This design was run with modified .lib files in place of the original ASAP7 PDK's. Gate delays, capacitances and power were changed (see the excerpt below), so these are not the results of the original ASAP7. The PDK's .lef, .gds and wire RC files are unchanged.

<file path="config.mk">
export PLATFORM = asap7
export DESIGN_NAME = hazard_scoreboard
export DESIGN_NICKNAME = d
export VERILOG_FILES = /design/src/rtl/hazard_scoreboard.sv
export SDC_FILE = /design/constraint.sdc
export NUM_CORES = 1
export LEC_CHECK = 0
export BC_NLDM_LIB_FILES = /design/modified/asap7sc7p5t_AO_RVT_FF_nldm_211120.lib /design/modified/asap7sc7p5t_INVBUF_RVT_FF_nldm_220122.lib /design/modified/asap7sc7p5t_OA_RVT_FF_nldm_211120.lib /design/modified/asap7sc7p5t_SIMPLE_RVT_FF_nldm_211120.lib /design/modified/asap7sc7p5t_SEQ_RVT_FF_nldm_220123.lib
export CORE_ASPECT_RATIO = 0.8
export CORE_MARGIN = 1
export CORE_UTILIZATION = 58
export CORNER = BC
export CTS_BUF_LIST = BUFx4_ASAP7_75t_R BUFx8_ASAP7_75t_R BUFx16f_ASAP7_75t_R
export DETAILED_ROUTE_END_ITERATION = 6
export DONT_BUFFER_PORTS = 1
export PLACE_DENSITY_LB_ADDON = 0.15
export RECOVER_POWER = 100
export SLEW_MARGIN = 20
export SYNTH_ARGS = -nofsm -noshare
export SYNTH_HDL_FRONTEND = slang
export SYNTH_SLANG_ARGS = --single-unit
</file>
<file path="constraint.sdc">
# times in ps, capacitances in fF
create_clock -name clock -period 340 [get_ports clock]
set_input_delay 51 -clock clock [delete_from_list [all_inputs] [get_ports clock]]
set_output_delay 51 -clock clock [all_outputs]
set_load 2 [all_outputs]
</file>
<file path="src/rtl/hazard_scoreboard.sv">
// hazard_scoreboard: registered scoreboard of in-flight GPR/HI/LO writes for
// the stages after ID. Produces per-read-port forwarding selects, load-use and
// HI/LO-busy stalls, and the multi-cycle divider countdown.
module hazard_scoreboard #(
  parameter int NUM_RD     = 4,
  parameter int STAGES     = 3,
  parameter int LOAD_READY = 2,
  parameter int DIV_LAT    = 32,
  parameter int SEL_W      = 2
) (
  input  logic                      clock,
  input  logic                      reset,
  input  logic                      pipe_hold,
  input  logic                      flush,
  input  logic                      issue_valid,
  input  logic                      issue_regwrite,
  input  logic [4:0]                issue_waddr,
  input  logic                      issue_memread,
  input  logic                      issue_wlo,
  input  logic                      issue_whi,
  input  logic                      issue_div,
  input  logic [NUM_RD-1:0]         rd_en,
  input  logic [2*NUM_RD-1:0]       rd_kind,
  input  logic [5*NUM_RD-1:0]       rd_addr,
  output logic [SEL_W*NUM_RD-1:0]   fwd_sel,
  output logic                      stall_req,
  output logic                      issue_accept,
  output logic                      hilo_busy
);

  localparam int CNT_W = $clog2(DIV_LAT + 1);

  // Scoreboard entries; index 0 = EX (youngest), STAGES-1 = WB (oldest).
  // gw marks a GPR write to a nonzero register, so $0 never matches.
  logic [STAGES-1:0] v_q,  v_d;
  logic [STAGES-1:0] gw_q, gw_d;
  logic [STAGES-1:0] ld_q, ld_d;
  logic [STAGES-1:0] lo_q, lo_d;
  logic [STAGES-1:0] hi_q, hi_d;
  logic [4:0]        wa_q [STAGES];
  logic [4:0]        wa_d [STAGES];
  logic [CNT_W-1:0]  cnt_q, cnt_d;

  logic [SEL_W*NUM_RD-1:0] sel_s;
  logic                    load_hit_s;
  logic                    hilo_rd_s;
  logic                    found_s;
  logic                    hit_s;
  logic [1:0]              kind_s;
  logic [4:0]              addr_s;
  logic                    live_s;
  logic                    busy_s;
  logic                    stall_s;
  logic                    accept_s;

  // Per-port youngest-match search and load-use detection.
  always_comb begin
    sel_s      = '0;
    load_hit_s = 1'b0;
    hilo_rd_s  = 1'b0;
    found_s    = 1'b0;
    hit_s      = 1'b0;
    kind_s     = 2'b00;
    addr_s     = 5'd0;
    for (int p = 0; p < NUM_RD; p++) begin
      kind_s  = rd_kind[2*p +: 2];
      addr_s  = rd_addr[5*p +: 5];
      found_s = 1'b0;
      if (rd_en[p] && (kind_s != 2'b11)) begin
        if (kind_s != 2'b00) begin
          hilo_rd_s = 1'b1;
        end else begin
          hilo_rd_s = hilo_rd_s;
        end
        for (int i = 0; i < STAGES; i++) begin
          case (kind_s)
            2'b00:   hit_s = v_q[i] && gw_q[i] && (wa_q[i] == addr_s) && (addr_s != 5'd0);
            2'b01:   hit_s = v_q[i] && lo_q[i];
            2'b10:   hit_s = v_q[i] && hi_q[i];
            default: hit_s = 1'b0;
          endcase
          if (hit_s && !found_s) begin
            found_s                  = 1'b1;
            sel_s[SEL_W*p +: SEL_W]  = SEL_W'(i + 1);
            if (ld_q[i] && (i < LOAD_READY)) begin
              load_hit_s = 1'b1;
            end else begin
              load_hit_s = load_hit_s;
            end
          end else begin
            found_s = found_s;
          end
        end
      end else begin
        found_s = 1'b0;
      end
    end
  end

  // Stall and accept decisions; a flushed or invalid instruction never stalls.
  always_comb begin
    live_s   = issue_valid && !flush;
    busy_s   = (cnt_q != '0);
    stall_s  = live_s && (load_hit_s ||
               (busy_s && (hilo_rd_s || issue_wlo || issue_whi || issue_div)));
    accept_s = live_s && !stall_s && !pipe_hold && !reset;
  end

  // Next-state for the entry shift chain and the divider countdown.
  always_comb begin
    v_d   = v_q;
    gw_d  = gw_q;
    ld_d  = ld_q;
    lo_d  = lo_q;
    hi_d  = hi_q;
    cnt_d = cnt_q;
    for (int i = 0; i < STAGES; i++) begin
      wa_d[i] = wa_q[i];
    end
    if (!pipe_hold) begin
      for (int i = STAGES - 1; i >= 1; i--) begin
        v_d[i]  = v_q[i-1];
        gw_d[i] = gw_q[i-1];
        ld_d[i] = ld_q[i-1];
        lo_d[i] = lo_q[i-1];
        hi_d[i] = hi_q[i-1];
        wa_d[i] = wa_q[i-1];
      end
      gw_d[0] = accept_s && issue_regwrite && (issue_waddr != 5'd0);
      lo_d[0] = accept_s && issue_wlo;
      hi_d[0] = accept_s && issue_whi;
      v_d[0]  = gw_d[0] || lo_d[0] || hi_d[0];
      ld_d[0] = accept_s && issue_memread;
      wa_d[0] = accept_s ? issue_waddr : 5'd0;
      if (accept_s && issue_div) begin
        cnt_d = CNT_W'(DIV_LAT);
      end else if (cnt_q != '0) begin
        cnt_d = cnt_q - CNT_W'(1);
      end else begin
        cnt_d = cnt_q;
      end
    end else begin
      cnt_d = cnt_q;
    end
  end

  // State register with synchronous reset clearing entries and countdown.
  always_ff @(posedge clock) begin
    if (reset) begin
      v_q   <= '0;
      gw_q  <= '0;
      ld_q  <= '0;
      lo_q  <= '0;
      hi_q  <= '0;
      cnt_q <= '0;
      for (int i = 0; i < STAGES; i++) begin
        wa_q[i] <= 5'd0;
      end
    end else begin
      v_q   <= v_d;
      gw_q  <= gw_d;
      ld_q  <= ld_d;
      lo_q  <= lo_d;
      hi_q  <= hi_d;
      cnt_q <= cnt_d;
      for (int i = 0; i < STAGES; i++) begin
        wa_q[i] <= wa_d[i];
      end
    end
  end

  // Output drive; everything is forced quiet while reset is asserted.
  always_comb begin
    if (reset) begin
      fwd_sel      = '0;
      stall_req    = 1'b0;
      issue_accept = 1'b0;
      hilo_busy    = 1'b0;
    end else begin
      fwd_sel      = sel_s;
      stall_req    = stall_s;
      issue_accept = accept_s;
      hilo_busy    = busy_s;
    end
  end

endmodule

</file>
<file path="asap7_excerpts/config.mk">
# Some lines of asap7/config.mk
# A value set with ?= is a default, which the design's own settings replace.
export DONT_USE_CELLS          = *x1p*_ASAP7* *xp*_ASAP7*
export DONT_USE_CELLS          += SDF* ICG*
export IO_PLACER_H             ?= M4
export IO_PLACER_V             ?= M5
export PLACE_DENSITY ?= 0.60
export MIN_ROUTING_LAYER       ?= M2
export MIN_CLK_ROUTING_LAYER   ?= M4
export MAX_ROUTING_LAYER       ?= M7
</file>
<file path="asap7_excerpts/tech.lef">
# Some lines of asap7/lef/asap7_tech_1x_201209.lef
LAYER M1
  TYPE ROUTING ;
  DIRECTION VERTICAL ;
  PITCH 0.036 ;
  WIDTH 0.018 ;
END M1
LAYER M2
  TYPE ROUTING ;
  DIRECTION HORIZONTAL ;
  WIDTH 0.018 ;
  PITCH 0.045 0.036 ;
END M2
LAYER M3
  TYPE ROUTING ;
  DIRECTION VERTICAL ;
  PITCH 0.036 ;
  WIDTH 0.018 ;
END M3
LAYER M4
  TYPE ROUTING ;
  DIRECTION HORIZONTAL ;
  PITCH 0.048 ;
  WIDTH 0.024 ;
END M4
LAYER M5
  TYPE ROUTING ;
  DIRECTION VERTICAL ;
  PITCH 0.048 ;
  WIDTH 0.024 ;
END M5
LAYER M6
  TYPE ROUTING ;
  DIRECTION HORIZONTAL ;
  PITCH 0.064 ;
  WIDTH 0.032 ;
END M6
LAYER M7
  TYPE ROUTING ;
  DIRECTION VERTICAL ;
  PITCH 0.064 ;
  WIDTH 0.032 ;
  TYPE ROUTING ;
  DIRECTION VERTICAL ;
END M7
# Some lines of asap7/lef/asap7sc7p5t_28_R_1x_220121a.lef
SITE asap7sc7p5t
  CLASS CORE ;
  SIZE 0.054 BY 0.270 ;
END asap7sc7p5t
</file>
<file path="asap7_excerpts/setRC.tcl">
# Some lines of asap7/setRC.tcl
# kohm/um and fF/um, for estimates until the routed wires are extracted.
set_layer_rc -layer M2 -resistance 4.62311E-02 -capacitance 1.84542E-01
set_layer_rc -layer M3 -resistance 3.63251E-02 -capacitance 1.53955E-01
set_layer_rc -layer M4 -resistance 2.03083E-02 -capacitance 1.89434E-01
set_layer_rc -layer M5 -resistance 1.93005E-02 -capacitance 1.71593E-01
set_layer_rc -layer M6 -resistance 1.18619E-02 -capacitance 1.76146E-01
set_layer_rc -layer M7 -resistance 1.25311E-02 -capacitance 1.47030E-01
set_wire_rc -signal -resistance 3.23151E-02 -capacitance 1.73323E-01
set_wire_rc -clock -resistance 5.13971E-02 -capacitance 1.44549E-01
</file>
<file path="asap7_excerpts/modified/cells.lib">
/* modified .lib: these are not the original PDK's values */
/* Excerpt of the modified library that the flow read. Cells: for some kinds of gate, the type with
   the most total area after synthesis of run 1. It also covers part of the worst setup path after
   layout of run 1. Delay tables are given for some arcs of that path, cut to the rows and columns
   near its slews and loads. Of an arc's conditions, only those that set its delay on the path are
   kept. Further tables are examples, with their first few index points only. Units and nominal
   conditions, the same in each file, are given once. Everything else is left out. */
/* /design/modified/asap7sc7p5t_AO_RVT_FF_nldm_211120.lib (modified) */
library (asap7sc7p5t_AO_RVT_FF_nldm_211120) {
  delay_model : table_lookup;
  capacitive_load_unit (1,ff);
  leakage_power_unit : "1pW";
  time_unit : "1ps";
  voltage_unit : "1V";
  input_threshold_pct_fall : 50;
  input_threshold_pct_rise : 50;
  nom_voltage : 0.77;
  output_threshold_pct_fall : 50;
  output_threshold_pct_rise : 50;
  slew_lower_threshold_pct_fall : 10;
  slew_lower_threshold_pct_rise : 10;
  slew_upper_threshold_pct_fall : 90;
  slew_upper_threshold_pct_rise : 90;
  lu_table_template (delay_template_7x7_x1) {
    variable_1 : input_net_transition;
    variable_2 : total_output_net_capacitance;
  }
  cell (AOI21x1_ASAP7_75t_R) {
    area : 0.11664;
    leakage_power () {
      value : 116.341;
    }
    pin (Y) {
      direction : output;
      function : "(!A1 * !B) + (!A2 * !B)";
      timing () {
        related_pin : "A1";
        timing_sense : negative_unate;
        timing_type : combinational;
        cell_rise (delay_template_7x7_x1) {
          index_1 ("5, 10, 20");
          index_2 ("0.36, 0.72, 1.44");
          values ( \
            "3.34216, 3.92245, 5.0281", \
            "3.86868, 4.51378, 5.63858", \
            "4.58904, 5.33184, 6.65801" \
          );
        }
      }
    }
    pin (A1) {
      direction : input;
      capacitance : 1.02903;
      rise_capacitance : 1.01532;
      fall_capacitance : 1.02903;
    }
    pin (A2) {
      direction : input;
      capacitance : 0.904509;
      rise_capacitance : 0.903737;
      fall_capacitance : 0.904509;
    }
    pin (B) {
      direction : input;
      capacitance : 1.03054;
      rise_capacitance : 1.03054;
      fall_capacitance : 1.02848;
    }
  }
}
/* /design/modified/asap7sc7p5t_INVBUF_RVT_FF_nldm_220122.lib (modified) */
library (asap7sc7p5t_INVBUF_RVT_FF_nldm_211120) {
  lu_table_template (delay_template_7x7_x1) {
    variable_1 : input_net_transition;
    variable_2 : total_output_net_capacitance;
  }
  cell (BUFx2_ASAP7_75t_R) {
    area : 0.0729;
    leakage_power () {
      value : 155.692;
    }
    pin (Y) {
      direction : output;
      function : "A";
      timing () {
        related_pin : "A";
        timing_sense : positive_unate;
        timing_type : combinational;
        cell_rise (delay_template_7x7_x1) {
          index_1 ("5, 10, 20");
          index_2 ("1.44, 2.88");
          values ( \
            "10.2664, 12.1166", \
            "11.5, 13.3455", \
            "13.6862, 15.5202" \
          );
        }
      }
    }
    pin (A) {
      direction : input;
      capacitance : 0.68091;
      rise_capacitance : 0.68091;
      fall_capacitance : 0.680513;
    }
  }
  cell (INVx1_ASAP7_75t_R) {
    area : 0.04374;
    leakage_power () {
      value : 60.6661;
    }
    pin (Y) {
      direction : output;
      function : "!A";
      timing () {
        related_pin : "A";
        timing_sense : negative_unate;
        timing_type : combinational;
        cell_rise (delay_template_7x7_x1) {
          index_1 ("5, 10");
          index_2 ("0.72, 1.44, 2.88");
          values ( \
            "4.47881, 6.18182, 9.51658", \
            "5.75337, 7.632, 10.9517" \
          );
        }
      }
    }
    pin (A) {
      direction : input;
      capacitance : 0.567484;
      rise_capacitance : 0.567453;
      fall_capacitance : 0.567484;
    }
  }
}
/* /design/modified/asap7sc7p5t_OA_RVT_FF_nldm_211120.lib (modified) */
library (asap7sc7p5t_OA_RVT_FF_nldm_211120) {
  lu_table_template (delay_template_7x7_x1) {
    variable_1 : input_net_transition;
    variable_2 : total_output_net_capacitance;
  }
  cell (OA211x2_ASAP7_75t_R) {
    area : 0.11664;
    leakage_power () {
      value : 226.332;
    }
    pin (Y) {
      direction : output;
      function : "(A1 * B * C) + (A2 * B * C)";
    }
    pin (A1) {
      direction : input;
      capacitance : 0.476226;
      rise_capacitance : 0.472242;
      fall_capacitance : 0.476226;
    }
    pin (A2) {
      direction : input;
      capacitance : 0.501969;
      rise_capacitance : 0.501659;
      fall_capacitance : 0.501969;
    }
    pin (B) {
      direction : input;
      capacitance : 0.384575;
      rise_capacitance : 0.384575;
      fall_capacitance : 0.378656;
    }
    pin (C) {
      direction : input;
      capacitance : 0.39359;
      rise_capacitance : 0.39359;
      fall_capacitance : 0.386445;
    }
  }
  cell (OA21x2_ASAP7_75t_R) {
    area : 0.10206;
    pin (Y) {
      direction : output;
      function : "(A1 * B) + (A2 * B)";
      timing () {
        related_pin : "A1";
        timing_sense : positive_unate;
        timing_type : combinational;
        cell_rise (delay_template_7x7_x1) {
          index_1 ("40, 80");
          index_2 ("1.44, 2.88");
          values ( \
            "14.2927, 15.8213", \
            "17.5375, 19.0867" \
          );
        }
      }
    }
    pin (A1) {
      direction : input;
      capacitance : 0.544154;
      rise_capacitance : 0.536906;
      fall_capacitance : 0.544154;
    }
    pin (A2) {
      direction : input;
      capacitance : 0.570671;
      rise_capacitance : 0.570671;
      fall_capacitance : 0.57061;
    }
    pin (B) {
      direction : input;
      capacitance : 0.559962;
      rise_capacitance : 0.559962;
      fall_capacitance : 0.553742;
    }
  }
}
/* /design/modified/asap7sc7p5t_SIMPLE_RVT_FF_nldm_211120.lib (modified) */
library (asap7sc7p5t_SIMPLE_RVT_FF_nldm_250407) {
  lu_table_template (delay_template_7x7) {
    variable_1 : input_net_transition;
    variable_2 : total_output_net_capacitance;
  }
  power_lut_template (power_template_7x7) {
    variable_1 : input_transition_time;
    variable_2 : total_output_net_capacitance;
  }
  cell (AND3x1_ASAP7_75t_R) {
    area : 0.08748;
    cell_leakage_power : 72.865;
    leakage_power () {
      value : 72.865;
    }
    pin (Y) {
      direction : output;
      function : "(A * B * C)";
      timing () {
        related_pin : "A";
        timing_sense : positive_unate;
        timing_type : combinational;
        cell_rise (delay_template_7x7) {
          index_1 ("5, 10, 20, 40");
          index_2 ("0.72, 1.44");
          values ( \
            "8.81892, 10.2522", \
            "9.52199, 10.9473", \
            "10.9156, 12.3484", \
            "12.7929, 14.2401" \
          );
        }
      }
    }
    pin (A) {
      direction : input;
      capacitance : 0.620656;
      rise_capacitance : 0.619801;
      fall_capacitance : 0.620656;
    }
    pin (B) {
      direction : input;
      capacitance : 0.581825;
      rise_capacitance : 0.581825;
      fall_capacitance : 0.571212;
    }
    pin (C) {
      direction : input;
      capacitance : 0.613146;
      rise_capacitance : 0.613146;
      fall_capacitance : 0.601804;
    }
  }
  cell (NAND2x1_ASAP7_75t_R) {
    area : 0.08748;
    cell_leakage_power : 129.25;
    leakage_power () {
      value : 129.25;
    }
    pin (Y) {
      direction : output;
      function : "(!A) + (!B)";
      timing () {
        related_pin : "A";
        timing_sense : negative_unate;
        timing_type : combinational;
        cell_rise (delay_template_7x7) {
          index_1 ("5, 10");
          index_2 ("1.44, 2.88");
          values ( \
            "6.53732, 9.14503", \
            "7.64349, 10.269" \
          );
        }
      }
      internal_power () {
        related_pin : "B";
        rise_power (power_template_7x7) {
          index_1 ("5, 10, 20");
          index_2 ("0.72, 1.44");
          values ( \
            "0.264172, 0.288825", \
            "0.24094, 0.26233", \
            "0.232727, 0.245523" \
          );
        }
      }
    }
    pin (A) {
      direction : input;
      capacitance : 1.3703;
      rise_capacitance : 1.3703;
      fall_capacitance : 1.32754;
    }
    pin (B) {
      direction : input;
      capacitance : 1.3723;
      rise_capacitance : 1.37025;
      fall_capacitance : 1.3723;
    }
  }
  cell (NOR2x1_ASAP7_75t_R) {
    area : 0.08748;
    cell_leakage_power : 74.7728;
    leakage_power () {
      value : 74.7728;
    }
    pin (Y) {
      direction : output;
      function : "(!A * !B)";
      timing () {
        related_pin : "A";
        timing_sense : negative_unate;
        timing_type : combinational;
        cell_rise (delay_template_7x7) {
          index_1 ("5, 10, 20");
          index_2 ("0.72, 1.44");
          values ( \
            "3.98137, 5.08985", \
            "4.69651, 5.84037", \
            "5.61784, 6.98163" \
          );
        }
      }
    }
    pin (A) {
      direction : input;
      capacitance : 1.30733;
      rise_capacitance : 1.2633;
      fall_capacitance : 1.30733;
    }
    pin (B) {
      direction : input;
      capacitance : 1.32503;
      rise_capacitance : 1.32503;
      fall_capacitance : 1.32268;
    }
  }
  cell (OR3x1_ASAP7_75t_R) {
    area : 0.08748;
    cell_leakage_power : 117.947;
    leakage_power () {
      value : 117.947;
    }
    pin (Y) {
      direction : output;
      function : "(A) + (B) + (C)";
    }
    pin (A) {
      direction : input;
      capacitance : 0.719065;
      rise_capacitance : 0.719065;
      fall_capacitance : 0.717714;
    }
    pin (B) {
      direction : input;
      capacitance : 0.674506;
      rise_capacitance : 0.661606;
      fall_capacitance : 0.674506;
    }
    pin (C) {
      direction : input;
      capacitance : 0.710895;
      rise_capacitance : 0.696479;
      fall_capacitance : 0.710895;
    }
  }
  cell (OR5x1_ASAP7_75t_R) {
    area : 0.11664;
    pin (Y) {
      direction : output;
      function : "(A) + (B) + (C) + (D) + (E)";
      timing () {
        related_pin : "D";
        timing_sense : positive_unate;
        timing_type : combinational;
        cell_fall (delay_template_7x7) {
          index_1 ("5, 10, 20");
          index_2 ("0.72, 1.44");
          values ( \
            "17.3686, 19.1465", \
            "17.8913, 19.6702", \
            "18.8172, 20.596" \
          );
        }
      }
    }
    pin (A) {
      direction : input;
      capacitance : 0.624074;
      rise_capacitance : 0.624074;
      fall_capacitance : 0.62198;
    }
    pin (B) {
      direction : input;
      capacitance : 0.574726;
      rise_capacitance : 0.562192;
      fall_capacitance : 0.574726;
    }
    pin (C) {
      direction : input;
      capacitance : 0.572521;
      rise_capacitance : 0.55938;
      fall_capacitance : 0.572521;
    }
    pin (D) {
      direction : input;
      capacitance : 0.572968;
      rise_capacitance : 0.558806;
      fall_capacitance : 0.572968;
    }
    pin (E) {
      direction : input;
      capacitance : 0.617814;
      rise_capacitance : 0.602749;
      fall_capacitance : 0.617814;
    }
  }
  cell (XNOR2x2_ASAP7_75t_R) {
    area : 0.16038;
    cell_leakage_power : 351.952;
    leakage_power () {
      value : 351.952;
    }
    pin (Y) {
      direction : output;
      function : "(A * B) + (!A * !B)";
      timing () {
        related_pin : "A";
        timing_sense : negative_unate;
        timing_type : combinational;
        when : "!B";
        cell_fall (delay_template_7x7) {
          index_1 ("20, 40, 80");
          index_2 ("1.44, 2.88");
          values ( \
            "21.175, 23.0991", \
            "23.6059, 25.5303", \
            "26.944, 28.8643" \
          );
        }
      }
      internal_power () {
        related_pin : "B";
        rise_power (power_template_7x7) {
          index_1 ("5, 10, 20");
          index_2 ("1.44, 2.88");
          values ( \
            "1.69126, 1.71795", \
            "1.67511, 1.7002", \
            "1.66531, 1.69091" \
          );
        }
      }
    }
    pin (A) {
      direction : input;
      capacitance : 0.941549;
      rise_capacitance : 0.935972;
      fall_capacitance : 0.941549;
    }
    pin (B) {
      direction : input;
      capacitance : 0.882476;
      rise_capacitance : 0.882476;
      fall_capacitance : 0.798849;
    }
  }
}
/* /design/modified/asap7sc7p5t_SEQ_RVT_FF_nldm_220123.lib (modified) */
library (asap7sc7p5t_SEQ_RVT_FF_nldm_220123) {
  lu_table_template (delay_template_7x7) {
    variable_1 : input_net_transition;
    variable_2 : total_output_net_capacitance;
  }
  power_lut_template (passive_power_template_7x1) {
    variable_1 : input_transition_time;
  }
  cell (DFFHQNx1_ASAP7_75t_R) {
    area : 0.2916;
    leakage_power () {
      value : 179.331;
    }
    pin (QN) {
      direction : output;
      function : "IQN";
      timing () {
        related_pin : "CLK";
        timing_sense : non_unate;
        timing_type : rising_edge;
        cell_rise (delay_template_7x7) {
          index_1 ("10, 20");
          index_2 ("5.76, 11.52, 23.04");
          values ( \
            "40.9712, 53.2691, 76.6731", \
            "42.9574, 55.2443, 78.6555" \
          );
        }
      }
    }
    pin (CLK) {
      direction : input;
      capacitance : 0.563771;
      rise_capacitance : 0.558845;
      fall_capacitance : 0.563771;
      internal_power () {
        when : "(!D * !QN)";
        fall_power (passive_power_template_7x1) {
          index_1 ("5, 10, 20");
          values ( \
            "0.94162, 0.934019, 0.927255" \
          );
        }
      }
    }
    pin (D) {
      direction : input;
      capacitance : 0.671058;
      rise_capacitance : 0.671058;
      fall_capacitance : 0.668796;
    }
    ff (IQN,IQNN) {
      clocked_on : "CLK";
      next_state : "!D";
    }
  }
}
</file>
The following results are with the modified .lib, not the original.
# Use of the excerpt's cells after synthesis of run 1
[synth_cell_usage] cell="DFFHQNx1" count=35 total_area_um2=10.206
[synth_cell_usage] cell="XNOR2x2" count=44 total_area_um2=7.057
[synth_cell_usage] cell="NAND2x1" count=43 total_area_um2=3.762
[synth_cell_usage] cell="OR3x1" count=34 total_area_um2=2.974
[synth_cell_usage] cell="OA211x2" count=23 total_area_um2=2.683
[synth_cell_usage] cell="INVx1" count=50 total_area_um2=2.187
[synth_cell_usage] cell="OR5x1" count=17 total_area_um2=1.983
[synth_cell_usage] cell="AOI21x1" count=14 total_area_um2=1.633
[synth_cell_usage] cell="NOR2x1" count=12 total_area_um2=1.050
[synth_cell_usage] cell="OA21x2" count=10 total_area_um2=1.021
[synth_cell_usage] cell="BUFx2" count=12 total_area_um2=0.875
[synth_cell_usage] cell="AND3x1" count=8 total_area_um2=0.700
[synth_cell_usage] cell="types not in the excerpt (16)" count=80 total_area_um2=9.885
[synth_cell_usage] cell="total" count=382 total_area_um2=46.014

# Slew, load and delay along the final worst setup path of run 1
# Loads are pin plus wire capacitance. Wire resistance can move a delay away from a plain table lookup.
[layout_launch] kind="register to output" launch_clk_at_ps=32.3
[layout_path_arcs] cell="DFFHQNx1" pins="CLK->QN" edge_in_out="rise->rise" input_wire_delay_ps=0.0 input_slew_ps=12.7 load_cap_fF=7.34 cell_delay_ps=44.3
[layout_path_arcs] cell="XNOR2x2" pins="A->Y" edge_in_out="rise->fall" input_wire_delay_ps=1.6 input_slew_ps=41.1 load_cap_fF=0.90 cell_delay_ps=23.0
[layout_path_arcs] cell="OR4x1" pins="D->Y" edge_in_out="fall->fall" input_wire_delay_ps=0.1 input_slew_ps=5.8 load_cap_fF=1.09 cell_delay_ps=15.1
[layout_path_arcs] cell="OR5x1" pins="D->Y" edge_in_out="fall->fall" input_wire_delay_ps=0.1 input_slew_ps=6.7 load_cap_fF=1.40 cell_delay_ps=19.2
[layout_path_arcs] cell="NAND2x1" pins="A->Y" edge_in_out="fall->rise" input_wire_delay_ps=0.1 input_slew_ps=8.8 load_cap_fF=2.05 cell_delay_ps=8.4
[layout_path_arcs] cell="AND3x1" pins="A->Y" edge_in_out="rise->rise" input_wire_delay_ps=0.2 input_slew_ps=11.7 load_cap_fF=0.70 cell_delay_ps=9.7
[layout_path_arcs] cell="OR5x1" pins="B->Y" edge_in_out="rise->rise" input_wire_delay_ps=0.1 input_slew_ps=4.9 load_cap_fF=12.02 cell_delay_ps=21.3
[layout_path_arcs] cell="OA21x2" pins="A1->Y" edge_in_out="rise->rise" input_wire_delay_ps=3.3 input_slew_ps=46.6 load_cap_fF=2.11 cell_delay_ps=15.5
[layout_path_end] t_arrival_ps=194.4 required_ps=289.0 path_slack_ps=94.6

The following results are with the modified .lib, not the original.
==> flow_metrics.py, run 1 <==
metrics = {
    "run_status": {
        "status": "finished clean",
    },
    "worst_setup_path": {
        "cp-start-kind": "register",
        "endpoint_kind": "primary output",
        "criticalPathCategory": "register to primary output",
        "r2r-start": "wa_q[0][1]",
        "cp.arrival_ps": 194,
        "worstSetupStartpoint": "wa_q[0][5]",
        "crit_required_ps": 289,
        "critPathMaxFanout": 13,
    },
    "detailed_routing": {
        "first_pass_iters": 4,
        "wl_per_cell_um": 2.10,
        "wirelength_um": 908,
        "ant_nets": 0,
        "route.detailed.drc": 0,
        "num_vias": 3313,
        "drt_iter0_markers": 78,
        "via_per_inst": 7.67,
    },
    "finish": {
        "layout-drive-gt1-share_pct": 25.9,
        "diodes": 0,
        "nets": 421,
        "syn2layout_area_growth_pct": 2.60,
        "utilization_pct": 61.0,
    },
    "global_routing": {
        "overflow": 0,
        "grt_max_degree": 55,
        "grt_usage_pct": 9.37,
        "grt_pass1_wl_mm": 1.44,
        "grt_pass1_vias": 3070,
    },
    "synth": {
        "yosysMostFrequentCell": "INVx1",
        "synthTopCellsByArea": "DFFHQNx1, XNOR2x2, NAND2x1, OR3x1, XNOR2x1",
        "ys_seq_area_share_pct": 22.2,
        "syn_area_per_cell_um2": 0.120,
        "yosysTopAreaCellShare_pct": 22.2,
        "syn_nets": 429,
        "ys_async_sr_fraction_pct": 0,
        "synth_top_cells_by_count": "INVx1, XNOR2x2, NAND2x1",
        "syn_area_um2": 46.0,
        "ys_seq_elements": 35,
        "synthFlopType": "DFFHQNx1",
        "yosys_warnings": 2,
        "yosys.area.top_type": "DFFHQNx1",
        "synthCells": 382,
        "synthDistinctLibCells": 28,
    },
    "floorplan": {
        "start_util_pct": 59.5,
        "chipWidth_um": 12.0,
        "dieArea_um2": 119,
        "io-pin-count": 58,
        "row_count": 29,
        "core_area_um2": 77.4,
        "die_h_um": 9.97,
    },
    "clocking": {
        "cts_resized": 0,
        "cts_tree": "built",
        "insertion_delay_ps": 33,
        "htree_levels": 2,
        "clkTransAtPathRegs_ps": 13,
        "cts_setup_buffers": 0,
        "clock_tree.root_cell": "BUFx4",
        "cts_buffers": 5,
        "ctsHoldBuffers": 0,
        "cts_sinks": 35,
        "clock_path_buffers": 2,
    },
    "placed_design": {
        "io_buffers": 0,
        "dpl_worst_slack_ps": 128,
        "gp_congestion": 0.614,
        "hpwlAfterDp_um": 743,
    },
    "power_and_ir_drop": {
        "p_int_mw": 0.430,
        "comb_power_share_pct": 39.9,
        "clkPwrFrac_pct": 17.9,
        "ir_drop_mv": 5.32,
        "p_seq_share_pct": 42.2,
        "p_switching_mw": 0.189,
        "switching_share_pct": 30.5,
        "p_leak_nw": 55.6,
        "powerDensity_nw_per_um2": 13100,
        "total_power_mw": 0.619,
    },
    "timing": {
        "hold_viol_final": 0,
        "whs_ps": 15.4,
        "period_needed_ps": 245,
        "max_freq_mhz": 4080,
        "relSlewSlack_pct": 80.9,
        "finalSetupTns_ps": 0,
        "slew_violations": 0,
        "rsz0062_at_grt": "no",
        "fin_crit_sh_pct": 72.2,
        "skew_ps": 1.92,
        "setup_slack_ps": 94.6,
        "setup_viol": 0,
        "worst_pin_slew_ps": 61.0,
    },
    "hold_path": {
        "hold_path.class": "input pin to register",
        "hp-start": "reset",
    },
    "flow_run": {
        "max_cap_viol_count": 0,
    },
}
[cell families after synthesis]
logic type,after synthesis,synth area share (%)
buffers and inverters,65,7.48
xor gates and xnor gates,62,22.1
DFF,35,22.2
and+or+nand+nor,147,30.6
AOI/OAI and AO/OA,73,17.6
[cell type report]
| cell class | instances | area [um^2] |
|---|---|---|
| Clock inverter | 1 | 0.0729 |
| Multi-Input combinational cell | 282 | 32.4 |
| Fill cell | 438 | 30.2 |
| Sequential cell | 35 | 10.2 |
| Inverter | 50 | 2.19 |
| Tap cell | 58 | 1.69 |
| Clock buffer | 6 | 0.685 |
[worst max-delay path, cell delays in order, from the launching register on]
cell and delay, ps:
DFFHQNx1 44, XNOR2x2 23, OR4x1 15, OR5x1 19
NAND2x1 8, AND3x1 10, OR5x1 21, OA21x2 15
[metrics by stage]
stage | cell area, um^2 | cells
after floorplan | 46.0 | 382
after global placement | 46.5 | 425
after detailed placement | 46.5 | 425
after CTS | 47.2 | 432
after global routing | 47.2 | 432
final | 47.2 | 432
[per-layer routing]
| metal | global-route usage, % | wire length [um] | vias up |
|---|---|---|---|
| M7 | 0 | 0 | - |
| M6 | 0 | 0 | 0 |
| M5 | 2.90 | 45 | 0 |
| M4 | 2.62 | 89 | 46 |
| M3 | 18.1 | 424 | 184 |
| M2 | 22.1 | 349 | 1804 |
| M1 | - | - | 1279 |
[power by group through the flow]
| stage | Combinational [mW] | Clock (mW) | Sequential, mW |
|---|---|---|---|
| final | 0.247 | 0.110 | 0.261 |
| after global routing | 0.257 | 0.117 | 0.263 |
| after CTS | 0.247 | 0.112 | 0.261 |
| after detailed placement | 0.246 | 0 | 0.267 |
| after global placement | 0.246 | 0 | 0.267 |
| after floorplan | 0.260 | 0 | 0.262 |
[path summary, 6_finish.rpt]
path	to	cells past startpoint	slack, ps
setup / recovery	stall_req	7	95
hold / removal	ld_q[0]	1	15
setup reg to reg	cnt_q[5]	8	166
hold reg to reg	cnt_q[5]	2	30
[cells in the final DEF, fill, tap and decap left out, types with 3 or more instances in the layout]
cell type	count
OA21x2	10
OA211x2	23
AO21x1	15
OAI21x1	6
AND3x1	8
OR4x1	17
NAND3x1	3
INVx1	50
DFFHQNx1	35
NAND2x1	43
XNOR2x2	44
OA22x2	3
OR3x1	34
NOR3x1	3
OR5x1	17
AOI21x1	14
NOR2x1	12
AND2x2	7
XNOR2x1	16
BUFx4	5
[state kept, by name, summed over array words and instances (netlist names)]
signal and flops:
gw_q 3, wa_q 15, cnt_q 6, v_q 3
lo_q 3, hi_q 3, ld_q 2
(Power assumes the default switching activity.)
==> inputs of run 2 (changes only) <==
==> constraint.sdc (replaced) <==
# times in ps, capacitances in fF
create_clock -name clock -period 240 [get_ports clock]
set_input_delay 36 -clock clock [delete_from_list [all_inputs] [get_ports clock]]
set_output_delay 36 -clock clock [all_outputs]
set_load 2 [all_outputs]
The following results are with the modified .lib, not the original.
==> run 2 against run 1 <==
Core utilization grew 0.11 points. Combinational power grew 43%. Clock power grew 37%. Design area grew 0.19%. Power grew 41%. Non-clock buffer count grew 2. Worst setup slack lost 84 ps. First-iteration DRC count shrank 32%. Critical path type unchanged.
==> flow_metrics.py, run 2 (same netlist as run 1, synthesis figures left out) <==
metrics = {
    "global_routing": {
        "grt_pass1_vias": 3069,
        "grt_usage_pct": 9.99,
        "grt_max_degree": 55,
        "overflow": 0,
        "grt_pass1_wl_mm": 1.49,
    },
    "worst_setup_path": {
        "endpoint_kind": "primary output",
        "timing.critical_path.mode_cell": "OR5x1",
        "rrSetupSlack_ps": 69,
        "cp.arrival_ps": 194,
        "crit_path_cell_trace": "XNOR2x2, OR4x1, OR5x1, NAND2x1, AND3x1, OR5x1, OA21x2",
        "crit_required_ps": 204,
        "cp-start-kind": "register",
        "criticalPathCategory": "register to primary output",
        "critPathMaxFanout": 13,
        "max_stage_delay_ps": 44,
        "cp_num_buf_inv": 0,
        "r2r.worst_path.cells": 8,
        "r2r-start": "wa_q[0][3]",
        "cp_top_family": "simple AND/OR/NAND/NOR gates",
        "cp_slowest_cell": "DFFHQNx1",
        "r2r_end": "wa_q[0][1]",
    },
    "detailed_routing": {
        "wl_per_cell_um": 2.24,
        "route.detailed.drc": 0,
        "num_vias": 3400,
        "ant_nets": 0,
        "drt_iter0_markers": 53,
        "wl_m4_um": 126,
        "wl_m2_um": 361,
        "m3_wirelength_um": 448,
        "via_per_inst": 7.83,
        "first_pass_iters": 5,
        "wirelength_um": 970,
    },
    "floorplan": {
        "dieArea_um2": 119,
        "io-pin-count": 58,
        "row_count": 29,
        "die_h_um": 9.97,
        "core_area_um2": 77.4,
        "start_util_pct": 59.5,
        "chipWidth_um": 12.0,
    },
    "hold_path": {
        "min_path_cells": 2,
        "hp-start": "pipe_hold",
        "hold_end": "cnt_q[1]",
        "hold_path.class": "input pin to register",
    },
    "finish": {
        "final_common_cell": "INVx1",
        "diodes": 0,
        "layout-drive-gt1-share_pct": 26.3,
        "finish.instance_area_um2": 47.3,
        "nets": 423,
        "syn2layout_area_growth_pct": 2.79,
        "largest_registers": "wa_q (15), cnt_q (6)",
        "final_cell_mix": "INVx1, XNOR2x2, NAND2x1",
        "largest_reg_flops": 15,
        "top_register": "wa_q",
    },
    "timing": {
        "fin_crit_sh_pct": 95.6,
        "finalSetupTns_ps": 0,
        "max_freq_mhz": 4360,
        "rsz0062_at_grt": "no",
        "slew_violations": 0,
        "worst_pin_slew_ps": 69.7,
        "hold_viol_final": 0,
        "relSlewSlack_pct": 78.2,
        "whs_ps": 2.66,
        "setup_viol": 0,
        "period_needed_ps": 230,
        "skew_ps": 3.02,
    },
    "clocking": {
        "insertion_delay_ps": 35,
        "cts_buffers": 5,
        "htree_levels": 2,
        "cts_resized": 0,
        "clock_tree.root_cell": "BUFx4",
        "cts_tree": "built",
        "clkTransAtPathRegs_ps": 17,
        "cts_setup_buffers": 0,
        "ctsHoldBuffers": 2,
        "cts_sinks": 35,
        "clock_path_buffers": 2,
    },
    "placed_design": {
        "gp_congestion": 0.636,
        "placed_area_um2": 46.5,
        "hpwlAfterDp_um": 765,
        "io_buffers": 0,
    },
    "power_and_ir_drop": {
        "ir_drop_mv": 6.40,
        "powerDensity_nw_per_um2": 18500,
        "p_leak_nw": 55.7,
    },
    "run_status": {
        "status": "finished clean",
    },
    "flow_run": {
        "max_cap_viol_count": 0,
    },
}
## run 2: cell types whose count changed in the layout (fill, tap and decap cells not counted), sizes merged
| cell | delta |
|---|---|
| INV | +1 |
| BUF | +1 |
## run 2: worst max path at each step
stage               slack (ps)  startpoint         to  cells past startpoint
finish                      10  wa_q[0][9]  stall_req                      7
global route                 6  wa_q[0][9]  stall_req                      7
CTS                         11  wa_q[0][9]  stall_req                      7
detailed placement          48  wa_q[0][9]  stall_req                      7
global placement            51  wa_q[0][5]  stall_req                      7
floorplan                   58  wa_q[0][1]  stall_req                      8
## run 2: per-layer routing
layer  up-vias  track usage, %  part of all wire, %
M1        1284               -                    -
M2        1821            23.8                   37
M3         251            19.2                   46
M4          44            3.41                   13
M5           0            2.26                  3.4
M6           0               0                    0
M7           -               0                    0
## run 2: stage by stage
stage | std cells | setup slack, ps | total power, mW | utilization (%)
floorplan | 382 | 58.4 | 0.739 | -
global placement | 425 | 50.8 | 0.724 | 60.0
detailed placement | 425 | 48.4 | 0.728 | 60.0
CTS | 434 | 11.3 | 0.875 | 61.1
global route | 434 | 5.92 | 0.896 | 61.1
finish | 434 | 10.5 | 0.874 | 61.1
## run 2: power breakdown
part	switching, mW	internal (mW)	leakage [nW]	total [mW]
Sequential	0.0348	0.334	6.79	0.369
Combinational	0.161	0.193	47.9	0.354
Clock	0.0881	0.0630	0.954	0.151
Total	0.283	0.591	55.7	0.874
## run 2: cell type report
| type | count | area (um^2) |
|---|---|---|
| fill | 405 | 30.1 |
| clock buffer | 5 | 0.510 |
| inverter | 50 | 2.19 |
| tap | 58 | 1.69 |
| clock inverter | 2 | 0.190 |
| sequential | 35 | 10.2 |
| timing repair buffer | 2 | 0.146 |
| multi-input combinational | 282 | 32.4 |
==> inputs of run 3 (changes only) <==
--- a/config.mk
+++ b/config.mk
@@ -5,6 +5,7 @@
 export SDC_FILE = /design/constraint.sdc
 export NUM_CORES = 1
 export LEC_CHECK = 0
+export ABC_AREA = 1
 export BC_NLDM_LIB_FILES = /design/modified/asap7sc7p5t_AO_RVT_FF_nldm_211120.lib /design/modified/asap7sc7p5t_INVBUF_RVT_FF_nldm_220122.lib /design/modified/asap7sc7p5t_OA_RVT_FF_nldm_211120.lib /design/modified/asap7sc7p5t_SIMPLE_RVT_FF_nldm_211120.lib /design/modified/asap7sc7p5t_SEQ_RVT_FF_nldm_220123.lib
 export CORE_ASPECT_RATIO = 0.8
 export CORE_MARGIN = 1
The following results are with the modified .lib, not the original.
==> run 3 against run 2 <==
Worst hold slack worse by 0.47 ps. Routed wire length up 19%. Clock-buffer cell count rose by 1. Sequential power is 1% lower. Non-clock buffer count grew 2. Highest routed layer unchanged.
==> flow_metrics.py, run 3 <==
metrics = {
    "finish": {
        "layout-drive-gt1-share_pct": 27.6,
        "diodes": 0,
        "final_cell_mix": "NOR2x1, INVx1, DFFHQNx1",
        "top_register": "wa_q",
        "final_common_cell": "NOR2x1",
        "nets": 485,
        "largest_registers": "wa_q (15), cnt_q (6)",
        "syn2layout_area_growth_pct": 4.03,
        "fillCellCount": 496,
        "largest_reg_flops": 15,
        "seq_area_um2": 10.2,
        "multi_input_area_um2": 39.9,
        "finish.instance_area_um2": 55.3,
    },
    "floorplan": {
        "chipWidth_um": 12.7,
        "start_util_pct": 59.7,
        "dieArea_um2": 134,
        "row_count": 31,
        "io-pin-count": 58,
        "die_h_um": 10.6,
        "core_area_um2": 89.0,
    },
    "synth": {
        "synthFlopType": "DFFHQNx1",
        "syn_area_um2": 53.2,
        "syn_nets": 487,
        "yosys_warnings": 2,
        "yosysMostFrequentCell": "NOR2x1",
        "synthTopCellsByArea": "DFFHQNx1, NOR2x1, XNOR2x2, XOR2x2, AOI21x1",
        "synth_top_cells_by_count": "NOR2x1, INVx1, DFFHQNx1",
        "synthDistinctLibCells": 32,
        "ys_seq_elements": 35,
        "syn_area_per_cell_um2": 0.121,
        "yosysTopAreaCellShare_pct": 19.2,
        "ys_seq_area_share_pct": 19.2,
        "ys_async_sr_fraction_pct": 0,
        "yosys.area.top_type": "DFFHQNx1",
        "synthCells": 440,
    },
    "worst_setup_path": {
        "crit_path_cell_trace": "NOR2x2, AND2x2, NAND2x1, NOR2x1, AOI21x1, NOR2x1, AO21x1, AOI21x1, AND4x1",
        "cp_num_buf_inv": 0,
        "cp.arrival_ps": 174,
        "critPathMaxFanout": 11,
        "cp_slowest_cell": "DFFHQNx1",
        "cp-start-kind": "register",
        "cp_top_family": "simple AND/OR/NAND/NOR gates",
        "crit_required_ps": 204,
        "max_stage_delay_ps": 46,
        "endpoint_kind": "primary output",
        "criticalPathCategory": "register to primary output",
    },
    "run_status": {
        "status": "finished clean",
    },
    "timing": {
        "fin_crit_sh_pct": 87.4,
        "worst_pin_slew_ps": 60.8,
        "relSlewSlack_pct": 81.0,
        "period_needed_ps": 210,
        "skew_ps": 2.33,
        "finalSetupTns_ps": 0,
        "max_freq_mhz": 4770,
        "setup_viol": 0,
        "rsz0062_at_grt": "no",
        "slew_violations": 0,
        "hold_viol_final": 0,
    },
    "detailed_routing": {
        "num_vias": 3785,
        "wirelength_mm": 1.16,
        "route.detailed.drc": 0,
        "via_per_inst": 7.55,
        "first_pass_iters": 3,
        "ant_nets": 0,
        "drt_iter0_markers": 67,
        "wl_per_cell_um": 2.31,
    },
    "placed_design": {
        "placed_area_um2": 54.0,
        "hpwlAfterDp_um": 937,
        "io_buffers": 0,
        "gp_congestion": 0.601,
    },
    "power_and_ir_drop": {
        "ir_drop_mv": 9.27,
        "p_leak_nw": 60.8,
        "powerDensity_nw_per_um2": 16900,
    },
    "global_routing": {
        "overflow": 0,
        "grt_usage_pct": 10.6,
        "grt_max_degree": 30,
        "grt_pass1_wl_mm": 1.80,
        "grt_pass1_vias": 3521,
    },
    "clocking": {
        "cts_resized": 0,
        "cts_tree": "built",
        "htree_levels": 2,
        "clock_path_buffers": 2,
        "cts_sinks": 35,
        "cts_buffers": 5,
        "clock_tree.root_cell": "BUFx4",
        "insertion_delay_ps": 35,
        "clkTransAtPathRegs_ps": 17,
    },
    "hold_path": {
        "hold_path.class": "input pin to register",
    },
    "flow_run": {
        "max_cap_viol_count": 0,
    },
}
-- run 3: per-layer routing --
metal  track usage, %  routed length (um)  up-vias
M7                  0                   0        -
M6                  0                   0        0
M5               2.65                  47        0
M4               3.77                 156       42
M3               19.9                 513      279
M2               25.3                 441     2013
M1                  -                   -     1451
-- run 3: power by group --
| group | total [mW] | internal (mW) | switching [mW] |
|---|---|---|---|
| clock network | 0.181 | 0.0859 | 0.0947 |
| registers | 0.365 | 0.332 | 0.0330 |
| logic | 0.391 | 0.212 | 0.179 |
-- run 3: worst paths after layout --
| path | end | startpoint | slack, ps | cells after the start |
|---|---|---|---|---|
| worst min-delay path | v_q[0] | pipe_hold | 2 | 2 |
| worst max-delay path | issue_accept | v_q[1] | 30 | 9 |
| worst max register to register | cnt_q[2] | v_q[1] | 61 | 12 |
| worst min register to register | hi_q[2] | hi_q[1] | 27 | 1 |
-- run 3: kinds of logic after synthesis --
kind of cell           after synthesis  share of synthesized area [%]
AND/OR/NAND/NOR                    162                           28.8
AO/OA/AOI/OAI                      123                           26.6
XOR/XNOR                            65                           19.8
buffers and inverters               55                           5.65
flip-flops                          35                           19.2
-- run 3: layout make-up --
type / instances / share of cell area (%)
multi-input cells: 350 / 72.2
flip-flops and latches: 35 / 18.5
inverters: 42 / 3.43
well taps: 62 / 3.27
clock buffers: 6 / 1.24
clock inverters: 2 / 0.791
repair buffers: 4 / 0.580
-- run 3: what timing repair did --
| item | 4_1_cts | 5_1_grt |
|---|---|---|
| setup buffers | 0 | 0 |
| endpoints found under the setup margin | 0 | 0 |
| hold buffers | 1 | 1 |
| hold endpoints to repair | 1 | 1 |
-- run 3: stage by stage --
step	utilization, %	setup slack (ps)	instances	hold slack [ps]	power (mW)
3_3_place_gp	60.7	63.7	491	27.3	0.763
5_1_grt	62.1	25.8	501	1.75	0.962
3_5_place_dp	60.7	60.5	491	27.6	0.764
4_1_cts	62.0	32.5	500	0.319	0.937
6_report	62.1	30.3	501	2.19	0.937
2_1_floorplan	-	70.4	440	25.7	0.746
